<file path="config.mk">
export PLATFORM = ihp-sg13g2
export DESIGN_NAME = reg_ram_1rw
export DESIGN_NICKNAME = d
export VERILOG_FILES = /design/src/rtl/reg_ram_1rw_pkg.sv /design/src/rtl/reg_ram_1rw.sv
export SDC_FILE = /design/constraint.sdc
export NUM_CORES = 1
export LEC_CHECK = 0
export ABC_AREA = 1
export BUFFER_PORTS_ARGS = -buffer_cell sg13g2_buf_4
export CORE_MARGIN = 24
export CORE_UTILIZATION = 65
export DETAILED_ROUTE_END_ITERATION = 7
export GPL_TIMING_DRIVEN = 1
export PLACE_DENSITY = 0.91
export SLEW_MARGIN = 20
export SYNTH_ARGS = -nofsm -noshare
export SYNTH_HDL_FRONTEND = slang
export SYNTH_SLANG_ARGS = --single-unit
</file>
<file path="constraint.sdc">
create_clock -name clk -period 2 [get_ports clk]
set_clock_uncertainty 0.2 [all_clocks]
set_input_delay 0.2 -clock clk [delete_from_list [all_inputs] [get_ports clk]]
set_output_delay 0.2 -clock clk [all_outputs]
set_load 0.01 [all_outputs]
</file>
<file path="src/rtl/reg_ram_1rw_pkg.sv">
// -----------------------------------------------------------------------------
// reg_ram_1rw_pkg
// Shared constants and helpers for the register-based single-port RAM.
// No ports: provides default geometry and a depth helper used by
// reg_ram_1rw and its instantiating cache arrays.
// -----------------------------------------------------------------------------
package reg_ram_1rw_pkg;

    // Default geometry: 16 entries of 32 bits.
    localparam int unsigned DEFAULT_WIDTH    = 32;
    localparam int unsigned DEFAULT_LG_DEPTH = 4;

    // Number of entries addressed by an lg_depth-bit index.
    function automatic int unsigned depth_of(input int unsigned lg_depth);
        return 32'd1 << lg_depth;
    endfunction

endpackage : reg_ram_1rw_pkg

</file>
<file path="src/rtl/reg_ram_1rw.sv">
// -----------------------------------------------------------------------------
// reg_ram_1rw
// Single-port, register-based synchronous RAM used as the storage primitive
// for the cache arrays (data, tag, valid, dirty). One shared address, one
// write port, one registered read port with one-cycle latency. A read that
// collides with a write to the same entry returns the old contents.
//
// Ports:
//   clk      in   rising-edge clock
//   reset    in   synchronous, active-high; clears rd_data, blocks writes,
//                 leaves the array contents untouched
//   addr     in   [LG_DEPTH-1:0] entry index shared by read and write
//   wr_data  in   [WIDTH-1:0]    write data
//   wr_en    in   write enable for entry addr
//   rd_data  out  [WIDTH-1:0]    registered read data (mem[addr] of last edge)
// -----------------------------------------------------------------------------
module reg_ram_1rw
    import reg_ram_1rw_pkg::*;
#(
    parameter int unsigned WIDTH    = DEFAULT_WIDTH,
    parameter int unsigned LG_DEPTH = DEFAULT_LG_DEPTH
) (
    input  logic                clk,
    input  logic                reset,
    input  logic [LG_DEPTH-1:0] addr,
    input  logic [WIDTH-1:0]    wr_data,
    input  logic                wr_en,
    output logic [WIDTH-1:0]    rd_data
);

    localparam int unsigned DEPTH = depth_of(LG_DEPTH);

    logic [WIDTH-1:0] mem_q [DEPTH];
    logic [WIDTH-1:0] rd_data_d;
    logic [WIDTH-1:0] rd_data_q;
    logic             mem_we;

    // Next-state for the read register and the array write strobe. The read
    // uses the array value before this edge's write lands, which gives the
    // read-first collision behaviour without any bypass logic.
    always_comb begin
        // NOTE: every always_comb output gets an unconditional default first so
        // no path leaves it unassigned and no latch can be inferred.
        rd_data_d = '0;
        mem_we    = 1'b0;
        if (!reset) begin
            rd_data_d = mem_q[addr];
            mem_we    = wr_en;
        end
    end

    // NOTE: the array has no reset branch on purpose; clients initialise it by
    // walking every index, and leaving it unreset keeps it mappable to LUTRAM.
    always_ff @(posedge clk) begin
        if (mem_we) begin
            mem_q[addr] <= wr_data;
        end
    end

    always_ff @(posedge clk) begin
        // NOTE: sequential state is updated with non-blocking assignments so
        // every flop samples pre-edge values regardless of block ordering.
        rd_data_q <= rd_data_d;
    end

    assign rd_data = rd_data_q;

`ifndef SYNTHESIS
    // An unknown address on a write would corrupt an unpredictable entry.
    a_wr_addr_known : assert property (
        @(posedge clk) disable iff (reset) wr_en |-> !$isunknown(addr)
    );
`endif

endmodule : reg_ram_1rw

</file>
==> results of run 1 <==
-- state kept, by name, summed over array words and instances, names as in the netlist --
| signal | cells |
|---|---|
| mem_q | 512 |
| rd_data | 32 |
-- final timing paths --
check                   to  slack, ns  depth (start not counted)
max          mem_q[11][28]       0.11                          8
min          mem_q[11][20]       0.07                          4
max reg2reg    rd_data[22]       0.91                          6
min reg2reg    mem_q[5][4]       0.09                          2
-- power by group --
part / switching, uW / internal (uW) / total (uW)
clock: 3430 / 7000 / 10400
combinational: 1620 / 989 / 2600
sequential: 754 / 17300 / 18100
total: 5800 / 25300 / 31100
-- critical path, cell delays in order --
cell	delay [ns]
dlygate4sd3_1	0.36
buf_4	0.10
nand2b_1	0.28
nor3_2	0.18
nand2_1	0.40
buf_4	0.22
buf_8	0.11
o21ai_1	0.10
-- area by class of cell --
type | instances | area share, %
multi-input cells | 2172 | 30.2
flip-flops and latches | 544 | 46.3
tie cells | 544 | 6.87
repair buffers | 524 | 8.62
clock buffers | 97 | 7.61
inverters | 39 | 0.388
-- layer usage --
layer	vias up	GRT usage, %	routed length (um)
Metal1	11445	-	-
Metal2	11351	36.2	54100
Metal3	1748	20.0	44800
Metal4	33	1.83	12700
Metal5	-	0.0502	355
-- through the flow --
step | util [%] | hold WS (ns) | setup slack [ns] | power, uW | instances
finish | 79.1 | 0.0651 | 0.113 | 31100 | 3920
global route | 79.1 | 0.0315 | 0.103 | 31800 | 3920
CTS | 79.1 | 0.00833 | 0.215 | 30900 | 3920
detailed placement | 72.3 | 0.0806 | 0.139 | 20400 | 3788
global placement | 72.3 | 0.0766 | 0.147 | 20200 | 3788
floorplan | - | 0.0668 | 0.698 | 19600 | 3549
-- kinds of logic after synthesis --
| logic type | share of synthesized area, % |
|---|---|
| compound gates | 10.3 |
| buf+inv | 7.80 |
| flops | 55.8 |
| other cells | 0.0152 |
| simple gates | 26.0 |
-- cells in the final DEF, fill, tap and decap left out, types with 3 or more instances in the layout --
cell,Yosys,layout
inv_1,35,35
nor2_2,4,4
o21ai_1,512,512
nand2_1,1034,1034
inv_2,3,3
nor2_1,289,289
a21oi_1,32,32
buf_4,80,94
buf_16,0,96
nand3_1,256,256
nand2_2,8,8
dfrbpq_1,544,544
buf_2,34,40
nor2b_2,3,3
tiehi,1,544
buf_1,72,350
nor2b_1,32,32
buf_8,64,6
dlygate4sd3_1,0,35
==> impl_metrics.yaml, run 1 <==
run_status:
  status: "complete, but fails checks"
  violations: "max-fanout violations"
power_and_ir_drop:
  p_leak_uw: 1.40
  vdd_drop_max_mv: 22.9
  cellPowerDensity_nw_per_um2: 541
synthesis:
  netlist.area_leader.share_pct: 55.8
  synth_warnings: 1
  ys_dominant_reg_cell: "dfrbpq_1"
  synth_top_cell_by_area: "dfrbpq_1"
  synth_commonest_cells: "nand2_1 (1034), dfrbpq_1 (544), o21ai_1 (512)"
  syn_inst: 3006
  netlist_area_um2: 47700
  ys_ff_latch: 544
  synth.area.top_cells: "dfrbpq_1 (56%), nand2_1 (16%), o21ai_1 (9.7%), nand3_1 (4.9%), nor2_1 (4.4%)"
  synth_cell_type_count: 20
  syn_avg_cell_area_um2: 15.9
  yosysMostFrequentCell: "nand2_1"
  ys_seq_area_share_pct: 55.8
worst_setup_path:
  cp_data_required_time_ns: 2.07
  crit_type: "input port to register"
  reg2reg_from: "mem_q[11][22]"
  startpoint: "reset"
  start_kind: "input port"
  worst-path-max-fanout: 8
  cp.arrival_ns: 1.96
  crit_path_end_kind: "register"
hold_path:
  hp-class: "input port to register"
  worstHoldStart: "wr_data[20]"
layout:
  seq_area_um2: 26600
  areaGrowthSynthToFinish_pct: 20.5
  antenna_cells: 0
  n_fill_cell: 2689
  final_nets: 3949
  multi_input_area_um2: 17300
  final_area_um2: 57500
  drive_gt1_share_pct: 6.53
route:
  drt_iter0_markers: 2157
  wl_um: 112000
  detail-route-antenna-nets: 0
  routed_via_density: 6.27
  drc: 0
  via_count: 24577
  drtPass1Iterations: 5
  wire_per_inst_um: 28.5
cts:
  h-tree-depth: 4
  post-cts-setup-buffer-count: 0
  clk_pin_slew_worst_paths_ns: 0.02
  cts_tree: "built"
  cts_resized: 0
  cts_buffers: 85
  cts-root-buf: "buf_8"
  cts.sink_count: 544
  clk_latency_ns: 0.42
  cts_hold_buf: 35
  clock_path_buffers: 3
floorplanning:
  rows: 71
  core_um2: 72700
  pin_count: 71
  die-width_um: 319
  dieArea_um2: 102000
  start_util_pct: 65.7
  die_h_um: 319
  nWellTaps: 0
sta:
  tightestPinTransition_ns: 0.413
  drv_fanout: 1
  finalCritPeriodShare_pct: 94.3
  timing.final.crit_period_ns: 1.89
  hold_viol: 0
  maxSlewViolCount: 0
  timing.setup.tns_ns: 0
  clock.fmax_ghz: 0.530
  finalSetupViolCount: 0
  slew_headroom_pct: 83.5
  rsz0062_at_grt: "no"
flow_run:
  maxCapViolCount: 0
grt:
  gr-usage-all-layers_pct: 14.1
  antenna_found_initial: 0
  grt_pass1_vias: 23110
  grt_pass1_wl_um: 170000
  grt_max_degree: 17
  grt-ovfl-total: 0
placed_design:
  port-buffer-count: 70
  finalWeightedCongestion: 0.479
  dpl_cell_area_um2: 52600
  place_hpwl_um: 72600
(Power assumes the default switching activity.)
==> run 2, diff against run 1 <==
--- a/config.mk
+++ b/config.mk
@@ -11,6 +11,7 @@
 export CORE_UTILIZATION = 65
 export DETAILED_ROUTE_END_ITERATION = 7
 export GPL_TIMING_DRIVEN = 1
+export HOLD_SLACK_MARGIN = 0.15
 export PLACE_DENSITY = 0.91
 export SLEW_MARGIN = 20
 export SYNTH_ARGS = -nofsm -noshare
==> constraint.sdc (replaced) <==
create_clock -name clk -period 2 [get_ports clk]
set_clock_uncertainty 0.2 [all_clocks]
set_input_delay 0.1 -clock clk [delete_from_list [all_inputs] [get_ports clk]]
set_output_delay 0.1 -clock clk [all_outputs]
set_load 0.01 [all_outputs]
==> run 2 against run 1 <==
The flow finishes with violations (max-fanout violations, negative setup slack). Setup slack worse by 0.31 ns. Clock-buffer cell count unchanged. Register-to-register slack worse by 0.51 ns. Design area rose by 16%. Via count increased by 39%. Clock power grew 6%. Sequential share of layout area shrank 6.2 points. Critical path depth up 5. Non-clock buffer count rose by 555.
==> impl_metrics.yaml, run 2 (synthesis gave the netlist of run 1 again) <==
floorplanning:
  core_um2: 72700
  pin_count: 71
  dieArea_um2: 102000
  start_util_pct: 65.7
  nWellTaps: 0
  die-width_um: 319
  rows: 71
  die_h_um: 319
worst_setup_path:
  path_cells: "dlygate4sd3_1 > buf_4 > inv_4 > buf_1 > buf_2 > buf_1 > nand3_1 > nand2_1 > nor2_1 > nor2b_1 > nor2_1 > a21oi_1 > dlygate4sd3_1"
  worst-path-max-fanout: 8
  crit_end: "rd_data[19]"
  r2r_end: "rd_data[19]"
  worst-path-buf-inv: 7
  crit_slowest_cell: "dlygate4sd3_1"
  path_delay_family: "buffers and inverters"
  cp.arrival_ns: 2.31
  crit_type: "input port to register"
  cp.depth: 13
  startpoint: "addr[1]"
  reg2reg_from: "mem_q[11][19]"
  crit_path_end_kind: "register"
  cp_data_required_time_ns: 2.11
  rr_worst_depth: 7
  start_kind: "input port"
  slowest_delay_ns: 0.44
  rrSetupSlack_ns: 0.40
power_and_ir_drop:
  cellPowerDensity_nw_per_um2: 529
  vdd_drop_max_mv: 14.4
  p_leak_uw: 1.18
route:
  wire_per_inst_um: 43.3
  via_count: 34116
  wl_um: 194000
  detail-route-antenna-nets: 0
  routed_via_density: 7.62
  drt_iter0_markers: 5605
  drtPass1Iterations: 6
  drc: 0
layout:
  final_nets: 4504
  areaGrowthSynthToFinish_pct: 39.2
  multi_input_area_um2: 17400
  top_register: "mem_q"
  antenna_cells: 0
  largest_reg_flops: 512
  most-common-layout-cells: "nand2_1 (1029), dlygate4sd3_1 (571), dfrbpq_1 (544), tiehi (544), o21ai_1 (512)"
  seq_area_um2: 26600
  post-route-util_pct: 91.4
  layout_commonest_cell: "nand2_1"
  n_fill_cell: 1374
  drive_gt1_share_pct: 6.08
  finalNonFillerCells: 4475
sta:
  clock.fmax_ghz: 0.455
  hold_viol: 0
  tightestPinTransition_ns: 0.435
  maxSlewViolCount: 0
  finalSetupViolCount: 53
  setup_slack_ns: -0.199
  drv_fanout: 1
  slew_headroom_pct: 82.7
  rsz0062_at_grt: "yes"
  finalCritPeriodShare_pct: 110
  timing.final.crit_period_ns: 2.20
grt:
  antenna_found_initial: 0
  grt_pass1_wl_um: 250000
  gr-usage-all-layers_pct: 21.4
  grt-ovfl-total: 0
  grt_max_degree: 17
  grt_pass1_vias: 30381
cts:
  clk_latency_ns: 0.44
  clk_pin_slew_worst_paths_ns: 0.03
  cts_buffers: 85
  clock_path_buffers: 3
  cts-root-buf: "buf_8"
  h-tree-depth: 4
  cts.sink_count: 544
  cts_tree: "built"
hold_path:
  hp-class: "register to register"
  worstHoldStart: "mem_q[4][19]"
run_status:
  violations: "max-fanout violations, negative setup slack"
  status: "complete, but fails checks"
placed_design:
  placed_cells: 3781
  finalWeightedCongestion: 0.481
  port-buffer-count: 70
  place_hpwl_um: 73400
flow_run:
  maxCapViolCount: 0
-- run 2: changes by cell type in the layout (fill, tap and decap cells not counted), sizes merged --
cell         previous run  this run
dlygate4sd3            35       571
buf                   586       605
-- run 2: layout make-up --
type | count | share of cell area, %
sequential | 544 | 40.1
multi-input combinational | 2172 | 26.1
timing repair buffer | 1079 | 20.9
clock buffer | 97 | 6.59
tie | 544 | 5.94
inverter | 39 | 0.336
-- run 2: routing by layer --
layer	GRT usage [%]	share of wire, %	wire length, um
Metal4	8.53	26	50100
Metal5	0.137	1.5	2830
Metal2	52.8	37	72700
Metal3	27.7	35	68300
-- run 2: worst min path at each step --
stage                         end  slack [ns]  cells past startpoint
floorplan              rd_data[0]        0.04                      2
detailed placement    rd_data[11]        0.08                      2
finish               mem_q[4][19]        0.19                      2
global placement      rd_data[11]        0.08                      2
CTS                  mem_q[4][20]        0.15                      2
global route        mem_q[11][18]        0.14                      4
-- run 2: what timing repair did --
action / CTS / global route
hold buffers: 570 / 1
endpoints found under the setup margin: 0 / 124
endpoints found under the hold margin: 538 / 2
setup buffers: 0 / 26
gates resized for setup: 0 / 29
-- run 2: through the flow --
step	TNS (ns)	hold slack (ns)	instance area [um2]	power (uW)	worst slack (ns)
final	-2.61	0.185	66400	35100	-0.199
after global placement	0	0.0754	52400	20200	0.187
after floorplan	0	0.0359	51700	19600	0.798
after global routing	-0.608	0.144	66400	35500	-0.131
after detailed placement	0	0.0779	52400	20400	0.135
after CTS	0	0.150	66100	33000	0.0173
-- run 2: worst min-delay path, stage by stage, from the launching register on --
cell and delay (ns):
dfrbpq_1 0.19, nand2_1 0.06, o21ai_1 0.08
-- run 2: report_power, final --
part           internal, uW  total, uW  switching (uW)
logic                  2930       5870            2930
registers             17300      18200             934
clock network          7020      11000            3990
total                 27300      35100            7850
